This run uses the IHP SG13G2 PDK with a modified .lib file. The gates' delay, capacitance and power values were changed, so the results differ from those of the original IHP SG13G2. The other PDK files (.lef, .gds, wire RC) are unchanged.

$ cat src/rtl/stepper_pkg.sv
// stepper_pkg: shared FSM encoding and coil pattern tables.
// Half-step table used when STEPPER_HALFSTEP_EN is defined.
package stepper_pkg;

    typedef enum logic [1:0] {
        ST_IDLE = 2'd0,
        ST_RUN  = 2'd1,
        ST_FIN  = 2'd2
    } state_t;

    localparam logic [3:0] FULL_P0 = 4'b0011;
    localparam logic [3:0] FULL_P1 = 4'b0110;
    localparam logic [3:0] FULL_P2 = 4'b1100;
    localparam logic [3:0] FULL_P3 = 4'b1001;

    localparam logic [3:0] HALF_P0 = 4'b0001;
    localparam logic [3:0] HALF_P1 = 4'b0011;
    localparam logic [3:0] HALF_P2 = 4'b0010;
    localparam logic [3:0] HALF_P3 = 4'b0110;
    localparam logic [3:0] HALF_P4 = 4'b0100;
    localparam logic [3:0] HALF_P5 = 4'b1100;
    localparam logic [3:0] HALF_P6 = 4'b1000;
    localparam logic [3:0] HALF_P7 = 4'b1001;

    function automatic logic [3:0] full_pat(input logic [1:0] i);
        logic [3:0] p;
        unique case (i)
            2'd0: p = FULL_P0;
            2'd1: p = FULL_P1;
            2'd2: p = FULL_P2;
            default: p = FULL_P3;
        endcase
        return p;
    endfunction

    function automatic logic [3:0] half_pat(input logic [2:0] i);
        logic [3:0] p;
        unique case (i)
            3'd0: p = HALF_P0;
            3'd1: p = HALF_P1;
            3'd2: p = HALF_P2;
            3'd3: p = HALF_P3;
            3'd4: p = HALF_P4;
            3'd5: p = HALF_P5;
            3'd6: p = HALF_P6;
            default: p = HALF_P7;
        endcase
        return p;
    endfunction

endpackage

$ cat src/rtl/stepper_phase_seq.sv
// stepper_phase_seq: phase index register and pattern lookup.
// STEPPER_HALFSTEP_EN selects the 8-entry half-step table.
module stepper_phase_seq
    import stepper_pkg::*;
(
    input  logic       clk,
    input  logic       rst,
    input  logic       step,
    input  logic       dir,
    output logic [3:0] pattern
);

`ifdef STEPPER_HALFSTEP_EN
    localparam int IDX_W = 3;
    localparam logic [IDX_W-1:0] IDX_LAST = 3'd7;
    localparam logic [IDX_W-1:0] IDX_RST  = 3'd1;
`else
    localparam int IDX_W = 2;
    localparam logic [IDX_W-1:0] IDX_LAST = 2'd3;
    localparam logic [IDX_W-1:0] IDX_RST  = 2'd0;
`endif

    logic [IDX_W-1:0] idx_q, idx_d;

    // Walk one entry per step, wrapping at either end.
    always_comb begin
        idx_d = idx_q;
        if (step) begin
            if (dir)
                idx_d = (idx_q == IDX_LAST) ? '0 : idx_q + 1'b1;
            else
                idx_d = (idx_q == '0) ? IDX_LAST : idx_q - 1'b1;
        end
    end

    // Index survives between moves; only reset clears it.
    always_ff @(posedge clk or negedge rst) begin
        if (!rst)
            idx_q <= IDX_RST;
        else
            idx_q <= idx_d;
    end

`ifdef STEPPER_HALFSTEP_EN
    assign pattern = half_pat(idx_q);
`else
    assign pattern = full_pat(idx_q);
`endif

endmodule

$ cat src/rtl/stepper_ctrl.sv
// stepper_ctrl: timed step-move controller with abort and hold.
// STEPPER_HALFSTEP_EN enables half-step sequencing.
module stepper_ctrl
    import stepper_pkg::*;
#(
    parameter int CNT_W = 12,
    parameter int DIV_W = 16
) (
    input  logic             clk,
    input  logic             rst,
    input  logic             cmd_valid,
    output logic             cmd_ready,
    input  logic             cmd_dir,
    input  logic [CNT_W-1:0] cmd_steps,
    input  logic [DIV_W-1:0] cmd_period,
    input  logic             abort,
    input  logic             hold,
    output logic [3:0]       phase,
    output logic             busy,
    output logic             done,
    output logic [15:0]      pos
);

    localparam logic [DIV_W-1:0] T_ONE = DIV_W'(1);
    localparam logic [CNT_W-1:0] C_ONE = CNT_W'(1);

    state_t           state_q, state_d;
    logic [DIV_W-1:0] timer_q, timer_d;
    logic [DIV_W-1:0] per_q, per_d;
    logic [CNT_W-1:0] rem_q, rem_d;
    logic             dir_q, dir_d;
    logic [15:0]      pos_q, pos_d;
    logic             busy_q, done_q, rdy_q;
    logic             step;
    logic [3:0]       pattern;

    // Next-state: accept, count down, issue steps, finish.
    always_comb begin
        state_d = state_q;
        timer_d = timer_q;
        per_d   = per_q;
        rem_d   = rem_q;
        dir_d   = dir_q;
        pos_d   = pos_q;
        step    = 1'b0;
        unique case (state_q)
            ST_IDLE: begin
                if (cmd_valid && rdy_q) begin
                    if (cmd_steps == '0) begin
                        state_d = ST_FIN;
                    end else begin
                        dir_d   = cmd_dir;
                        rem_d   = cmd_steps;
                        per_d   = (cmd_period == '0) ? T_ONE
                                                     : cmd_period;
                        timer_d = per_d;
                        state_d = ST_RUN;
                    end
                end
            end
            ST_RUN: begin
                if (abort) begin
                    state_d = ST_FIN;
                end else if (timer_q == T_ONE) begin
                    step    = 1'b1;
                    timer_d = per_q;
                    rem_d   = rem_q - C_ONE;
                    pos_d   = dir_q ? pos_q + 16'd1
                                    : pos_q - 16'd1;
                    if (rem_q == C_ONE)
                        state_d = ST_FIN;
                end else begin
                    timer_d = timer_q - T_ONE;
                end
            end
            ST_FIN:  state_d = ST_IDLE;
            default: state_d = ST_IDLE;
        endcase
    end

    // State and registered handshake/status outputs.
    always_ff @(posedge clk or negedge rst) begin
        if (!rst) begin
            state_q <= ST_IDLE;
            timer_q <= '0;
            per_q   <= '0;
            rem_q   <= '0;
            dir_q   <= 1'b0;
            pos_q   <= '0;
            busy_q  <= 1'b0;
            done_q  <= 1'b0;
            rdy_q   <= 1'b0;
        end else begin
            state_q <= state_d;
            timer_q <= timer_d;
            per_q   <= per_d;
            rem_q   <= rem_d;
            dir_q   <= dir_d;
            pos_q   <= pos_d;
            busy_q  <= (state_d != ST_IDLE);
            done_q  <= (state_d == ST_FIN);
            rdy_q   <= (state_d == ST_IDLE);
        end
    end

    stepper_phase_seq u_seq (
        .clk     (clk),
        .rst     (rst),
        .step    (step),
        .dir     (dir_q),
        .pattern (pattern)
    );

    assign phase     = (busy_q || hold) ? pattern : 4'b0000;
    assign busy      = busy_q;
    assign done      = done_q;
    assign cmd_ready = rdy_q;
    assign pos       = pos_q;

endmodule

$ cat config.mk
export PLATFORM = ihp-sg13g2
export DESIGN_NAME = stepper_ctrl
export DESIGN_NICKNAME = d
export VERILOG_FILES = /design/src/rtl/stepper_pkg.sv /design/src/rtl/stepper_phase_seq.sv /design/src/rtl/stepper_ctrl.sv
export SDC_FILE = /design/constraint.sdc
export NUM_CORES = 1
export LEC_CHECK = 0
export ABC_CLOCK_PERIOD_IN_PS = 2800
export BUFFER_PORTS_ARGS = -buffer_cell sg13g2_buf_2
export CORE_ASPECT_RATIO = 1.1
export CORE_UTILIZATION = 62
export DETAILED_ROUTE_END_ITERATION = 12
export LIB_FILES = /design/modified/sg13g2_stdcell_typ_1p20V_25C.lib
export PLACE_DENSITY = 0.9
export SYNTH_ARGS = -nofsm -noshare
export SYNTH_HDL_FRONTEND = slang
export SYNTH_SLANG_ARGS = --single-unit
$ cat constraint.sdc
create_clock -name clk -period 2.8 [get_ports clk]
set_clock_uncertainty 0.05 [all_clocks]
set_input_delay 0.14 -clock clk [delete_from_list [all_inputs] [get_ports clk]]
set_output_delay 0.14 -clock clk [all_outputs]
set_load 0.03 [all_outputs]
$ cat ihp-sg13g2_excerpts/config.mk
# From ihp-sg13g2/config.mk (excerpt)
# The design's config.mk overrides what is set with ?=.
export DONT_USE_CELLS += \
sg13g2_lgcp_1 \
sg13g2_sighold \
sg13g2_slgcp_1 \
sg13g2_dfrbp_2
export MIN_ROUTING_LAYER    ?= Metal2
export MAX_ROUTING_LAYER    ?= Metal5
$ cat ihp-sg13g2_excerpts/tech.lef
# From ihp-sg13g2/lef/sg13g2_tech.lef (excerpt)
LAYER Metal2
  TYPE ROUTING ;
  DIRECTION VERTICAL ;
  PITCH 0.48 ;
  WIDTH 0.20 ;
END Metal2
LAYER Metal3
  TYPE ROUTING ;
  DIRECTION HORIZONTAL ;
  PITCH 0.42 ;
  WIDTH 0.20 ;
END Metal3
LAYER Metal4
  TYPE ROUTING ;
  DIRECTION VERTICAL ;
  PITCH 0.48 ;
  WIDTH 0.20 ;
END Metal4
LAYER Metal5
  TYPE ROUTING ;
  DIRECTION HORIZONTAL ;
  PITCH 0.42 ;
  WIDTH 0.20 ;
END Metal5
# From ihp-sg13g2/lef/sg13g2_stdcell.lef (excerpt)
SITE CoreSite
  CLASS CORE ;
  SIZE 0.48 BY 3.78 ;
END CoreSite
$ cat ihp-sg13g2_excerpts/setRC.tcl
# From ihp-sg13g2/setRC.tcl (excerpt)
# kohm/um and pF/um, for estimates until the routed wires are extracted.
set_layer_rc -layer Metal2 -resistance 2.53519E-03 -capacitance 1.69121E-04
set_layer_rc -layer Metal3 -resistance 1.54329E-03 -capacitance 1.82832E-04
set_layer_rc -layer Metal4 -resistance 6.31424E-04 -capacitance 1.66454E-04
set_layer_rc -layer Metal5 -resistance 6.84051E-04 -capacitance 8.57431E-05
set_wire_rc -signal -resistance 2.07259E-03 -capacitance 1.73072E-04
set_wire_rc -clock -resistance 2.48603E-03 -capacitance 1.44812E-04
$ cat ihp-sg13g2_excerpts/modified/cells.lib
/* modified .lib (not the original values) */
/* An excerpt, not the whole library; the values are the modified ones that the flow read. Cells:
   for some kinds of gate, the type with the most instances after synthesis of run 1. It also covers
   part of the worst setup path after synthesis of run 1. Some of that path's arcs have their delay
   table, with only the index points near the path's slews and loads. Where several tables fit an
   arc's edges, the slowest sets its delay; tables that set no delay on this path are left out. The
   other tables are samples, cut to their first index points. Other cells, attributes and tables are
   omitted. */
/* /design/modified/sg13g2_stdcell_typ_1p20V_25C.lib (modified) */
library (sg13g2_stdcell_typ_1p20V_25C) {
  delay_model : table_lookup;
  capacitive_load_unit (1,pf);
  leakage_power_unit : "1pW";
  time_unit : "1ns";
  voltage_unit : "1V";
  nom_voltage : 1.2;
  power_lut_template (POWER_7x7ds1) {
    variable_1 : input_transition_time;
    variable_2 : total_output_net_capacitance;
  }
  lu_table_template (TIMING_DELAY_7x7ds1) {
    variable_1 : input_net_transition;
    variable_2 : total_output_net_capacitance;
  }
  power_lut_template (passive_POWER_7x1ds1) {
    variable_1 : input_transition_time;
  }
  cell (sg13g2_a21oi_1) {
    area : 9.072;
    cell_leakage_power : 64.1071;
    pin (Y) {
      direction : "output";
      function : "!((A1*A2)+B1)";
      timing () {
        related_pin : "A2";
        timing_sense : negative_unate;
        timing_type : combinational;
        cell_rise (TIMING_DELAY_7x7ds1) {
          index_1 ("0.0186, 0.0966, 0.174");
          index_2 ("0.001, 0.0234");
          values ( \
            "0.042308, 0.143567", \
            "0.0640059, 0.16912", \
            "0.0771047, 0.190557" \
          );
        }
      }
      internal_power () {
        related_pin : "B1";
        rise_power (POWER_7x7ds1) {
          index_1 ("0.0186, 0.0966, 0.174");
          index_2 ("0.001, 0.0234");
          values ( \
            "0.00160949, 0.00193062", \
            "0.00156683, 0.00175201", \
            "0.00167735, 0.00169707" \
          );
        }
      }
    }
    pin (A1) {
      direction : "input";
      capacitance : 0.00400851;
    }
    pin (A2) {
      direction : "input";
      capacitance : 0.00405582;
    }
    pin (B1) {
      direction : "input";
      capacitance : 0.00382813;
    }
  }
  cell (sg13g2_and2_1) {
    area : 9.072;
    cell_leakage_power : 126.601;
    pin (X) {
      direction : "output";
      function : "(A*B)";
      timing () {
        related_pin : "A";
        timing_sense : positive_unate;
        timing_type : combinational;
        cell_rise (TIMING_DELAY_7x7ds1) {
          index_1 ("0.0186, 0.0966, 0.174");
          index_2 ("0.001, 0.0234");
          values ( \
            "0.08022, 0.163449", \
            "0.11917, 0.203576", \
            "0.144729, 0.230136" \
          );
        }
      }
    }
    pin (A) {
      direction : "input";
      capacitance : 0.00302565;
    }
    pin (B) {
      direction : "input";
      capacitance : 0.00301798;
    }
  }
  cell (sg13g2_buf_1) {
    area : 7.2576;
    cell_leakage_power : 102.595;
    pin (X) {
      direction : "output";
      function : "A";
    }
    pin (A) {
      direction : "input";
      capacitance : 0.00228602;
    }
  }
  cell (sg13g2_buf_4) {
    area : 14.5152;
    pin (X) {
      direction : "output";
      function : "A";
      timing () {
        related_pin : "A";
        timing_sense : positive_unate;
        timing_type : combinational;
        cell_fall (TIMING_DELAY_7x7ds1) {
          index_1 ("0.0186, 0.0966, 0.174");
          index_2 ("0.001, 0.0936");
          values ( \
            "0.0605713, 0.122847", \
            "0.0968497, 0.160103", \
            "0.120789, 0.186066" \
          );
        }
      }
    }
    pin (A) {
      direction : "input";
      capacitance : 0.00373917;
    }
  }
  cell (sg13g2_dfrbpq_1) {
    area : 48.9888;
    cell_leakage_power : 306.31;
    pin (Q) {
      direction : "output";
      function : "IQ";
      timing () {
        related_pin : "CLK";
        timing_sense : non_unate;
        timing_type : rising_edge;
        cell_fall (TIMING_DELAY_7x7ds1) {
          index_1 ("0.0186, 0.0966, 0.174");
          index_2 ("0.0234, 0.039");
          values ( \
            "0.200753, 0.233982", \
            "0.236979, 0.270339", \
            "0.261223, 0.294546" \
          );
        }
      }
    }
    pin (CLK) {
      direction : "input";
      capacitance : 0.00337901;
      internal_power () {
        rise_power (passive_POWER_7x1ds1) {
          index_1 ("0.0186, 0.0966, 0.174");
          values ( \
            "0.00950025, 0.00916803, 0.00919073" \
          );
        }
      }
    }
    pin (D) {
      direction : "input";
      capacitance : 0.00173194;
    }
    pin (RESET_B) {
      direction : "input";
      capacitance : 0.00620573;
    }
    ff (IQ,IQN) {
      clear : "RESET_B'";
      clocked_on : "CLK";
      next_state : "D";
    }
  }
  cell (sg13g2_inv_1) {
    area : 5.4432;
    cell_leakage_power : 29.6115;
    pin (Y) {
      direction : "output";
      function : "!(A)";
      timing () {
        related_pin : "A";
        timing_sense : negative_unate;
        timing_type : combinational;
        cell_rise (TIMING_DELAY_7x7ds1) {
          index_1 ("0.0186, 0.0966, 0.174");
          index_2 ("0.001, 0.0234");
          values ( \
            "0.0263228, 0.108668", \
            "0.0509868, 0.163045", \
            "0.0633079, 0.206118" \
          );
        }
      }
    }
    pin (A) {
      direction : "input";
      capacitance : 0.00326889;
    }
  }
  cell (sg13g2_mux2_1) {
    area : 18.144;
    cell_leakage_power : 115.779;
    pin (X) {
      direction : "output";
      function : "(!S*A0)+(S*A1)";
      timing () {
        related_pin : "A0";
        timing_sense : positive_unate;
        timing_type : combinational;
        cell_rise (TIMING_DELAY_7x7ds1) {
          index_1 ("0.0186, 0.0966");
          index_2 ("0.001, 0.0234, 0.039");
          values ( \
            "0.0660981, 0.125182, 0.16232", \
            "0.0958103, 0.155173, 0.192392" \
          );
        }
      }
    }
    pin (A0) {
      direction : "input";
      capacitance : 0.00397619;
    }
    pin (A1) {
      direction : "input";
      capacitance : 0.00412499;
    }
    pin (S) {
      direction : "input";
      capacitance : 0.00722194;
    }
  }
  cell (sg13g2_nand2_1) {
    area : 7.2576;
    cell_leakage_power : 59.3093;
    pin (Y) {
      direction : "output";
      function : "!(A*B)";
    }
    pin (A) {
      direction : "input";
      capacitance : 0.00349198;
    }
    pin (B) {
      direction : "input";
      capacitance : 0.00360353;
    }
  }
  cell (sg13g2_nand2b_1) {
    area : 9.072;
    pin (Y) {
      direction : "output";
      function : "!(!A_N*B)";
      timing () {
        related_pin : "B";
        timing_sense : negative_unate;
        timing_type : combinational;
        cell_fall (TIMING_DELAY_7x7ds1) {
          index_1 ("0.0966, 0.174, 0.3294");
          index_2 ("0.001, 0.0234, 0.039");
          values ( \
            "0.0776848, 0.213317, 0.295716", \
            "0.0957909, 0.252515, 0.33902", \
            "0.11939, 0.317208, 0.414313" \
          );
        }
      }
    }
    pin (A_N) {
      direction : "input";
      capacitance : 0.00271304;
    }
    pin (B) {
      direction : "input";
      capacitance : 0.0036607;
    }
  }
  cell (sg13g2_nor2_1) {
    area : 7.2576;
    cell_leakage_power : 60.5342;
    pin (Y) {
      direction : "output";
      function : "!(A+B)";
    }
    pin (A) {
      direction : "input";
      capacitance : 0.00316231;
    }
    pin (B) {
      direction : "input";
      capacitance : 0.00303582;
    }
  }
  cell (sg13g2_nor4_2) {
    area : 21.7728;
    pin (Y) {
      direction : "output";
      function : "!(A+B+C+D)";
      timing () {
        related_pin : "C";
        timing_sense : negative_unate;
        timing_type : combinational;
        cell_rise (TIMING_DELAY_7x7ds1) {
          index_1 ("0.0186, 0.0966, 0.174");
          index_2 ("0.001, 0.0468");
          values ( \
            "0.0942343, 0.377501", \
            "0.11862, 0.404408", \
            "0.135012, 0.429425" \
          );
        }
      }
    }
    pin (A) {
      direction : "input";
      capacitance : 0.00598924;
    }
    pin (B) {
      direction : "input";
      capacitance : 0.00594585;
    }
    pin (C) {
      direction : "input";
      capacitance : 0.00589894;
    }
    pin (D) {
      direction : "input";
      capacitance : 0.00575533;
    }
  }
  cell (sg13g2_o21ai_1) {
    area : 9.072;
    cell_leakage_power : 63.32;
    pin (Y) {
      direction : "output";
      function : "!((A1+A2)*B1)";
      timing () {
        related_pin : "A1";
        timing_sense : negative_unate;
        timing_type : combinational;
        cell_rise (TIMING_DELAY_7x7ds1) {
          index_1 ("0.0186, 0.0966");
          index_2 ("0.001, 0.0234, 0.039");
          values ( \
            "0.0574837, 0.192319, 0.284646", \
            "0.0819995, 0.220188, 0.312758" \
          );
        }
      }
      internal_power () {
        related_pin : "B1";
        rise_power (POWER_7x7ds1) {
          index_1 ("0.0186, 0.0966");
          index_2 ("0.001, 0.0234");
          values ( \
            "0.00100116, 0.00130476", \
            "0.000910496, 0.00116523" \
          );
        }
      }
    }
    pin (A1) {
      direction : "input";
      capacitance : 0.00357384;
    }
    pin (A2) {
      direction : "input";
      capacitance : 0.00354104;
    }
    pin (B1) {
      direction : "input";
      capacitance : 0.00340221;
    }
  }
  cell (sg13g2_or3_1) {
    area : 12.7008;
    cell_leakage_power : 63.4;
    pin (X) {
      direction : "output";
      function : "(A+B+C)";
      timing () {
        related_pin : "B";
        timing_sense : positive_unate;
        timing_type : combinational;
        cell_fall (TIMING_DELAY_7x7ds1) {
          index_1 ("0.0186, 0.0966");
          index_2 ("0.001, 0.0234, 0.039");
          values ( \
            "0.148604, 0.235589, 0.279482", \
            "0.181276, 0.268571, 0.312938" \
          );
        }
      }
    }
    pin (A) {
      direction : "input";
      capacitance : 0.00360598;
    }
    pin (B) {
      direction : "input";
      capacitance : 0.00351341;
    }
    pin (C) {
      direction : "input";
      capacitance : 0.00334028;
    }
  }
  cell (sg13g2_xor2_1) {
    area : 14.5152;
    cell_leakage_power : 133.068;
    pin (X) {
      direction : "output";
      function : "(A^B)";
      timing () {
        related_pin : "B";
        timing_sense : positive_unate;
        timing_type : combinational;
        when : "!A";
        cell_rise (TIMING_DELAY_7x7ds1) {
          index_1 ("0.0186, 0.0966");
          index_2 ("0.001, 0.0234, 0.039");
          values ( \
            "0.0613842, 0.166745, 0.239618", \
            "0.0870643, 0.194206, 0.267696" \
          );
        }
      }
    }
    pin (A) {
      direction : "input";
      capacitance : 0.00856045;
    }
    pin (B) {
      direction : "input";
      capacitance : 0.00765206;
    }
  }
}
The following results are with the modified .lib, not the original.
-- Cells and area after synthesis of run 1, for the excerpt's cell types
- cells by type (cell ; number ; total area (µm²)):
    dfrbpq_1 ; 67 ; 3282.2
    o21ai_1 ; 58 ; 526.2
    a21oi_1 ; 41 ; 372.0
    nor2_1 ; 28 ; 203.2
    nand2_1 ; 20 ; 145.2
    xor2_1 ; 17 ; 246.8
    inv_1 ; 17 ; 92.5
    mux2_1 ; 16 ; 290.3
    buf_1 ; 16 ; 116.1
    buf_4 ; 8 ; 116.1
    nand2b_1 ; 8 ; 72.6
    and2_1 ; 7 ; 63.5
    or3_1 ; 4 ; 50.8
    nor4_2 ; 3 ; 65.3
    other types (18) ; 117 ; 1260.6
    total ; 427 ; 6903.4

-- Slew, load and delay along the worst setup path after synthesis of run 1
OpenSTA, ideal clock, no wires.
- path type: register -> register
- launch clock arrival: 0.0000 ns
- arc by arc (cell ; timing arc ; transitions ; input transition (ns) ; fanout ; load (pF) ; arc delay (ns) ; output arrival (ns)):
    dfrbpq_1 ; CLK->Q ; rise->fall ; 0.0000 ; 2 ; 0.0336 ; 0.2138 ; 0.2138
    buf_4 ; A->X ; fall->fall ; 0.1046 ; 5 ; 0.0224 ; 0.1140 ; 0.3278
    or3_1 ; B->X ; fall->fall ; 0.0336 ; 5 ; 0.0154 ; 0.2109 ; 0.5386
    or4_1 ; C->X ; fall->fall ; 0.0831 ; 4 ; 0.0149 ; 0.2801 ; 0.8188
    nor4_2 ; C->Y ; fall->rise ; 0.0930 ; 2 ; 0.0077 ; 0.1594 ; 0.9782
    nand2b_1 ; B->Y ; rise->fall ; 0.1358 ; 1 ; 0.0040 ; 0.1064 ; 1.0846
    a21oi_1 ; A2->Y ; fall->rise ; 0.0640 ; 1 ; 0.0078 ; 0.0862 ; 1.1708
    xor2_1 ; B->X ; rise->rise ; 0.0735 ; 1 ; 0.0017 ; 0.0829 ; 1.2537
- data arrival time: 1.2537 ns
- required time: 2.6312 ns
- path slack: 1.3775 ns

The following results are with the modified .lib, not the original.
==> metrics.txt, run 1 <==
die span in x=~140 um; Worst-path clk slew=approximately 0.03 ns; vias post-DR=3,686; status=finished with violations; Startpoint Class=flop; multi-input combinational cell area=3230 sq um; CTS max path bufs=2; Routed Antenna Nets=0; CTS Buf Count=17; crit end category=flop; Synth warnings=1; Leakage=roughly 150 nW; critical path type=reg -> reg; Power Density=between 300 and 400 nW/um^2; Switching Fraction=33.8%; # hold bufs at CTS=28; Synth Flop Type=dfrbpq_1; WL per Instance=~27 um; sequential area share after synthesis=a little under half; internal power=~2.2 mW; vias in the first global route=~3.6k; max-fanout violation count=1; reg2reg path depth=8; first-pass GRT wire length=~24 mm; setup TNS after final layout=0 ns; FF+latch area=3280 sq um; Cells after Synth=roughly 430; dominant cells by area after synthesis=dfrbpq_1 48%, o21ai_1 7.6%, a21oi_1 5.4%; Tightest Pin Transition=~0.5 ns; Synth top area share=between 40% and 50%; # clock sinks=67; Tap Count=0; row count=28; die height=~150 um; final worst slack=roughly 0.74 ns; peak supply drop=~4.2 mV; # setup viols final=0; Post-Place Cells=between 400 and 500; max-slew violation count=0; critical path launch point=timer_q[5]; Final Routed Wirelength=14.7 mm; R2R setup slack=0.74 ns; mean post-synth cell area=around 16 sq um; Hold Crit Class=in -> reg; Die ar.=about 20,000 sq um; Relative slew margins=approximately four fifths; initial DRC count=between 400 and 500; Inserted Diodes=0; endpoint of the lowest-slack register-to-register path=rem_q[5]; largest net degree at the start of global routing=17; Post-Place Worst Slack=a little under 0.8 ns; Min Clock Period, post-route=about 2.1 ns; IO buf count=56; core area=about 11,000 sq um; Tcrit/Tclk final=about three quarters; initial core utilization=65.0%; Cell variety after synth=32; H-tree depth=4; Mapped Area=around 6900 sq um; Final Hold Fails=0; Critical Path RT=2.96 ns; # DRC=0; Post-CTS Repair Setup Buffers=0; synthesized net count=around 460; Clock Power Share=21.7%; hold slack=~0.047 ns; Post-Layout Cell Count=approximately 550; Vias/cell=about 6.7; CTS root buf=buf_4; failing checks=max-fanout violations; setup repair after global routing missed its margin=no; WP data arrival=between 2 and 2.5 ns; Final nets=around 570; CTS tree=built; share of layout cells above drive strength 1=between 10% and 20%; Clk Latency, worst-skew pair=approximately 0.33 ns; GPL Wtd Cong=roughly 0.49; FF+latch count, synth=67; Post-CTS Resized=0; Worst Setup EP=rem_q[5]; Sw Pwr=between 1 and 1.5 mW; MaxCap Viol Count=0; antenna violations before repair=0; post-synth top area cell=dfrbpq_1; DR pass1 iterations=5; Total GRT Usage=between 10% and 20%; post-DP HPWL=10.7 mm; Fillers=404; area growth from synthesis to layout=22.3%; grt ovf=0; Combinational Power Share=approximately a quarter; RR Startpoint=timer_q[5]; Seq pwr share=51.9%; crit-path max FO=8; Max Freq=around 490 MHz; placed cell areas=7390 sq um; Design Area, Final=approximately 8400 sq um; I/O pins=between 50 and 60
==> final cells by class <==
cell class              count  share of cell area (%)
flip-flops and latches     67                    38.9
multi-input cells         312                    38.3
inverters                  17                    1.10
clock buffers              30                    6.87
repair buffers            123                    14.9
==> synth_stat cells, types with 8 or more instances <==
library cell  instances
xor2_1               17
nand3_1              18
nand2_1              20
nor4_1               14
buf_4                 8
nor3_1               16
dfrbpq_1             67
buf_1                16
inv_1                17
a22oi_1              11
mux2_1               16
a21o_1               10
nor2_1               28
a21oi_1              41
o21ai_1              58
nand2b_1              8
==> worst min path at each step <==
| stage | startpoint | to | slack, ns | cells past startpoint |
|---|---|---|---|---|
| floorplan | rst | busy | 0.18 | 0 |
| global placement | pos[15] | pos[15] | 0.21 | 1 |
| detailed placement | timer_q[15] | timer_q[15] | 0.22 | 2 |
| CTS | cmd_valid | done | 0.00006 | 3 |
| global route | cmd_steps[2] | rem_q[2] | 0.03 | 3 |
| finish | cmd_steps[0] | rem_q[0] | 0.05 | 3 |
==> layer usage <==
metal	track usage [%]	part of all wire (%)	vias up	wire length (um)
Metal1	-	-	1799	-
Metal2	28.0	52	1663	7700
Metal3	14.9	40	216	5880
Metal4	0.296	7.4	8	1090
Metal5	0	0.21	-	31
==> power groups by stage <==
stage               Clock [mW]  Sequential (mW)  Combinational [mW]
finish                   0.716             1.71               0.871
global route             0.773             1.74               0.966
CTS                      0.721             1.71               0.847
detailed placement           0             1.72               0.817
global placement             0             1.70               0.772
floorplan                    0             1.66               0.615
==> cell usage in the layout, fill, tap and decap left out, drive strengths merged <==
| master | n |
|---|---|
| a221oi | 2 |
| xnor2 | 4 |
| mux2 | 16 |
| nand2 | 22 |
| nand4 | 7 |
| and3 | 2 |
| nand3 | 18 |
| nor4 | 17 |
| o21ai | 58 |
| dfrbpq | 67 |
| xor2 | 17 |
| nor2b | 7 |
| or4 | 2 |
| nor2 | 35 |
| nand2b | 8 |
| a21o | 10 |
| a22oi | 11 |
| a21oi | 43 |
| inv | 17 |
| or2 | 2 |
| nor3 | 19 |
| and4 | 1 |
| and2 | 7 |
| or3 | 4 |
| dlygate4sd3 | 29 |
| buf | 124 |
==> per-stage QoR <==
stage	total power, mW	utilization (%)
after floorplan	2.28	-
after global placement	2.47	69.6
after detailed placement	2.53	69.6
after CTS	3.27	79.4
after global routing	3.47	79.5
final	3.30	79.5
==> registers in the layout, summed over array words and instances, names as in the netlist <==
register,flops
cmd_ready,1
state_q,1
rem_q,12
pos,16
timer_q,16
busy,1
u_seq.idx_q,2
done,1
dir_q,1
per_q,16
==> cells by family (layout without fill, tap and decap cells) <==
kind of cell              count (synthesis)  count (layout)  synth area share (%)
AOI/OAI and AO/OA                       124             124                  17.4
and+or+nand+nor                         151             151                  20.8
xor gates and xnor gates                 21              21                  4.42
buffers and inverters                    48             170                  5.62
muxes                                    16              16                  4.21
DFF                                      67              67                  47.5
==> worst max-delay path, stage by stage (launching register included) <==
cell and delay [ns]:
dfrbpq_1 0.22, nor2_1 0.20, nand3_1 0.46, nor2_2 0.21, buf_1 0.23, buf_1 0.23
nand4_1 0.22, o21ai_1 0.07, a21oi_1 0.07
No activity file was read; power rests on OpenSTA's default activity.
==> inputs of run 2 (changes only) <==
- ABC_AREA: unset -> 1
- ABC_CLOCK_PERIOD_IN_PS: 2800 -> 2140
- CORE_UTILIZATION: 62 -> 58
- PLACE_DENSITY: 0.9 -> 0.85
- clock period: 2.8 -> 2.14 ns (I/O delays scaled with it)
The following results are with the modified .lib, not the original.
==> run 2 against run 1 <==
The flow still finishes with violations (max-fanout violations). Highest routed layer unchanged. Power grew 39%. Final cell count is 13% higher. Routed wire length down 8.8%. Worst hold slack lost 0.014 ns. Area after synthesis rose by 2.7%. Fmax is 4.2% higher. Register-to-register slack got worse by 0.58 ns. Critical path type unchanged. Sequential power grew 30%. Utilization is 6.3 points lower.
==> metrics.txt, run 2 <==
Tap Count=0 (unchanged); critical path type=reg -> reg (unchanged); WL per Instance=21.7 um (was 26.8 um); # clock sinks=67 (unchanged); CTS Buf Count=17 (unchanged); Tightest Pin Transition=0.376 ns (was 0.498 ns); endpoint of the lowest-slack register-to-register path=pos[14] (was rem_q[5]); row count=30 (was 28); hold slack=0.0330 ns (was 0.0474 ns); post-DP HPWL=10.3 mm (was 10.7 mm); slowest CP cell=dfrbpq_1 (was nand3_1); max-slew violation count=0 (unchanged); CTS root buf=buf_4 (unchanged); Tcrit/Tclk final=92.4% (was 73.6%); Final nets=642 (was 572); vias post-DR=3,688 (was 3,686); Total GRT Usage=9.11% (was 10.5%); grt ovf=0 (unchanged); Synth warnings=1 (unchanged); critical-path cell list=nor2b_1 > nor2_2 > nand3_1 > a21oi_2 > a21oi_2 > nor3_2 > o21ai_1 > o21ai_1 > a21oi_2 > nor2_2 > a21oi_2 > xor2_1 > a21oi_1 (was nor2_1 > nand3_1 > nor2_2 > buf_1 > buf_1 > nand4_1 > o21ai_1 > a21oi_1); Crit path largest cell delay=0.41 ns (was 0.46 ns); mean post-synth cell area=14.6 sq um (was 16.2 sq um); most frequent cells in the layout=67 x o21ai_1, 67 x dfrbpq_1, 66 x nor2_1, 58 x a21oi_1, 57 x buf_2 (was 67 x dfrbpq_1, 58 x o21ai_1, 56 x buf_2, 41 x a21oi_1, 38 x buf_1); internal power=2.93 mW (was 2.19 mW); Synth Flop Type=dfrbpq_1 (unchanged); H-tree depth=4 (unchanged); Die ar.=21,200 sq um (was 19,800 sq um); setup repair after global routing missed its margin=no (unchanged); RR Startpoint=dir_q (was timer_q[5]); Routed Antenna Nets=0 (unchanged); Synth top cells by count=67 x dfrbpq_1, 67 x o21ai_1, 66 x nor2_1 (was 67 x dfrbpq_1, 58 x o21ai_1, 41 x a21oi_1); Combinational Power Share=31.2% (was 26.4%); synthesized net count=519 (was 461); antenna violations before repair=0 (unchanged); total power=4.57 mW (was 3.30 mW); initial core utilization=59.5% (was 65.0%); die span in x=140 um (was 136 um); sequential area share after synthesis=46.3% (was 47.5%); dominant cells by area after synthesis=dfrbpq_1 46%, o21ai_1 8.6%, a21oi_1 7.4% (was dfrbpq_1 48%, o21ai_1 7.6%, a21oi_1 5.4%); initial DRC count=317 (was 418); Worst-path clk slew=0.03 ns (about the same); CTS max path bufs=2 (unchanged); post-synth top area cell=dfrbpq_1 (unchanged); setup TNS after final layout=0 ns (unchanged); failing checks=max-fanout violations (unchanged); reg2reg path depth=13 (was 8); die height=151 um (was 146 um); CTS tree=built (unchanged); max-fanout violation count=1 (unchanged); DR pass1 iterations=5 (unchanged); crit end category=flop (unchanged); Power Density=524 nW/um^2 (was 391 nW/um^2); Critical Path RT=2.30 ns (was 2.96 ns); Vias/cell=5.96 (was 6.71); Hold Crit Class=in -> reg (unchanged); Hold Crit Start=cmd_steps[1] (was cmd_steps[0]); GPL Wtd Cong=0.490 (was 0.493); Worst Hold End=rem_q[1] (was rem_q[0]); MaxCap Viol Count=0 (unchanged); Cells after Synth=485 (was 427); Switching Fraction=35.9% (was 33.8%); largest net degree at the start of global routing=17 (unchanged); # setup viols final=0 (unchanged); area growth from synthesis to layout=23.0% (was 22.3%); WP data arrival=2.14 ns (was 2.22 ns); Leakage=199 nW (was 153 nW); I/O pins=57 (unchanged); hold depth=4 (was 3); share of layout cells above drive strength 1=17.6% (was 18.8%); # DRC=0 (unchanged); Final Hold Fails=0 (unchanged); cell mode on critical path=a21oi_2 (was buf_1); Mapped Area=7090 sq um (was 6900 sq um); vias in the first global route=3,676 (was 3,624); Relative slew margins=85.0% (was 80.1%); Max Freq=506 MHz (was 485 MHz); Clock Power Share=20.4% (was 21.7%); Cell variety after synth=32 (unchanged); Synth top area share=46.3% (was 47.5%); peak supply drop=11.3 mV (was 4.20 mV); Inserted Diodes=0 (unchanged); IO buf count=56 (unchanged); R2R setup slack=0.16 ns (was 0.74 ns); FF+latch count, synth=67 (unchanged); Clk Latency, worst-skew pair=0.33 ns (about the same); crit-path max FO=7 (was 8); first-pass GRT wire length=22.0 mm (was 23.5 mm); Post-CTS Resized=0 (unchanged); Min Clock Period, post-route=1.98 ns (was 2.06 ns); Sw Pwr=1.64 mW (was 1.11 mW); Startpoint Class=flop (unchanged); Final Routed Wirelength=13.4 mm (was 14.7 mm); status=finished with violations (unchanged); core area=11,900 sq um (was 10,600 sq um); Seq pwr share=48.5% (was 51.9%); Post-CTS Repair Setup Buffers=0 (unchanged)
## run 2: kinds of logic (layout without fill, tap and decap cells)
group	Yosys count	count (layout)	share of synthesized area [%]
AO/OA/AOI/OAI	147	147	20.1
flip-flops	67	67	46.3
AND/OR/NAND/NOR	159	159	18.7
buffers and inverters	80	214	8.16
multiplexers	4	4	1.02
XOR/XNOR	28	28	5.73
## run 2: power by group through the flow
stage                     logic [mW]  clock network (mW)  registers (mW)
after floorplan                 1.09                   0            2.17
after global placement          1.31                   0            2.22
after detailed placement        1.38                   0            2.23
after CTS                       1.41               0.949            2.22
after global routing            1.60                1.01            2.26
final                           1.42               0.931            2.22
## run 2: final cells by class
cell class                      instances  area [sq um]
Sequential cell                        67          3280
Clock buffer                           30           581
Multi-Input combinational cell        338          3230
Inverter                               58           352
Timing Repair Buffer                  126          1280
Fill cell                             534          3190
## run 2: timing repair
item | 4_1_cts | 5_1_grt
endpoints found under the hold margin | 42 | 0
hold buffers | 29 | 0
endpoints found under the setup margin | 0 | 0
## run 2: worst max-delay path by stage
stage / start / endpoint
4_1_cts: dir_q / pos[14]
6_report: dir_q / pos[14]
3_5_place_dp: dir_q / pos[14]
2_1_floorplan: pos[1] / pos[14]
3_3_place_gp: dir_q / pos[14]
5_1_grt: dir_q / pos[14]
## run 2: layer usage
metal / share of wire (%) / up-vias / routed length, um / global-route usage (%)
Metal5: 0.045 / - / 6 / 0
Metal4: 5.6 / 2 / 750 / 0.721
Metal3: 42 / 144 / 5580 / 13.2
Metal2: 53 / 1618 / 7070 / 24.1
Metal1: - / 1924 / - / -
## run 2: per-stage QoR
stage | setup slack, ns | cells | util [%] | cell area, sq um
4_1_cts | 0.160 | 619 | 73.2 | 8730
2_1_floorplan | 0.466 | 485 | - | 7090
6_report | 0.162 | 619 | 73.2 | 8730
5_1_grt | 0.0337 | 619 | 73.2 | 8730
3_5_place_dp | 0.186 | 560 | 64.4 | 7670
3_3_place_gp | 0.301 | 560 | 64.4 | 7670
## run 2: critical path, delay by kind of cell (launching register included)
kind	cells	cell delay (ns)
XOR/XNOR	1	0.08
AND/OR/NAND/NOR	5	0.69
AO/OA/AOI/OAI	7	0.64
flip-flops	1	0.41
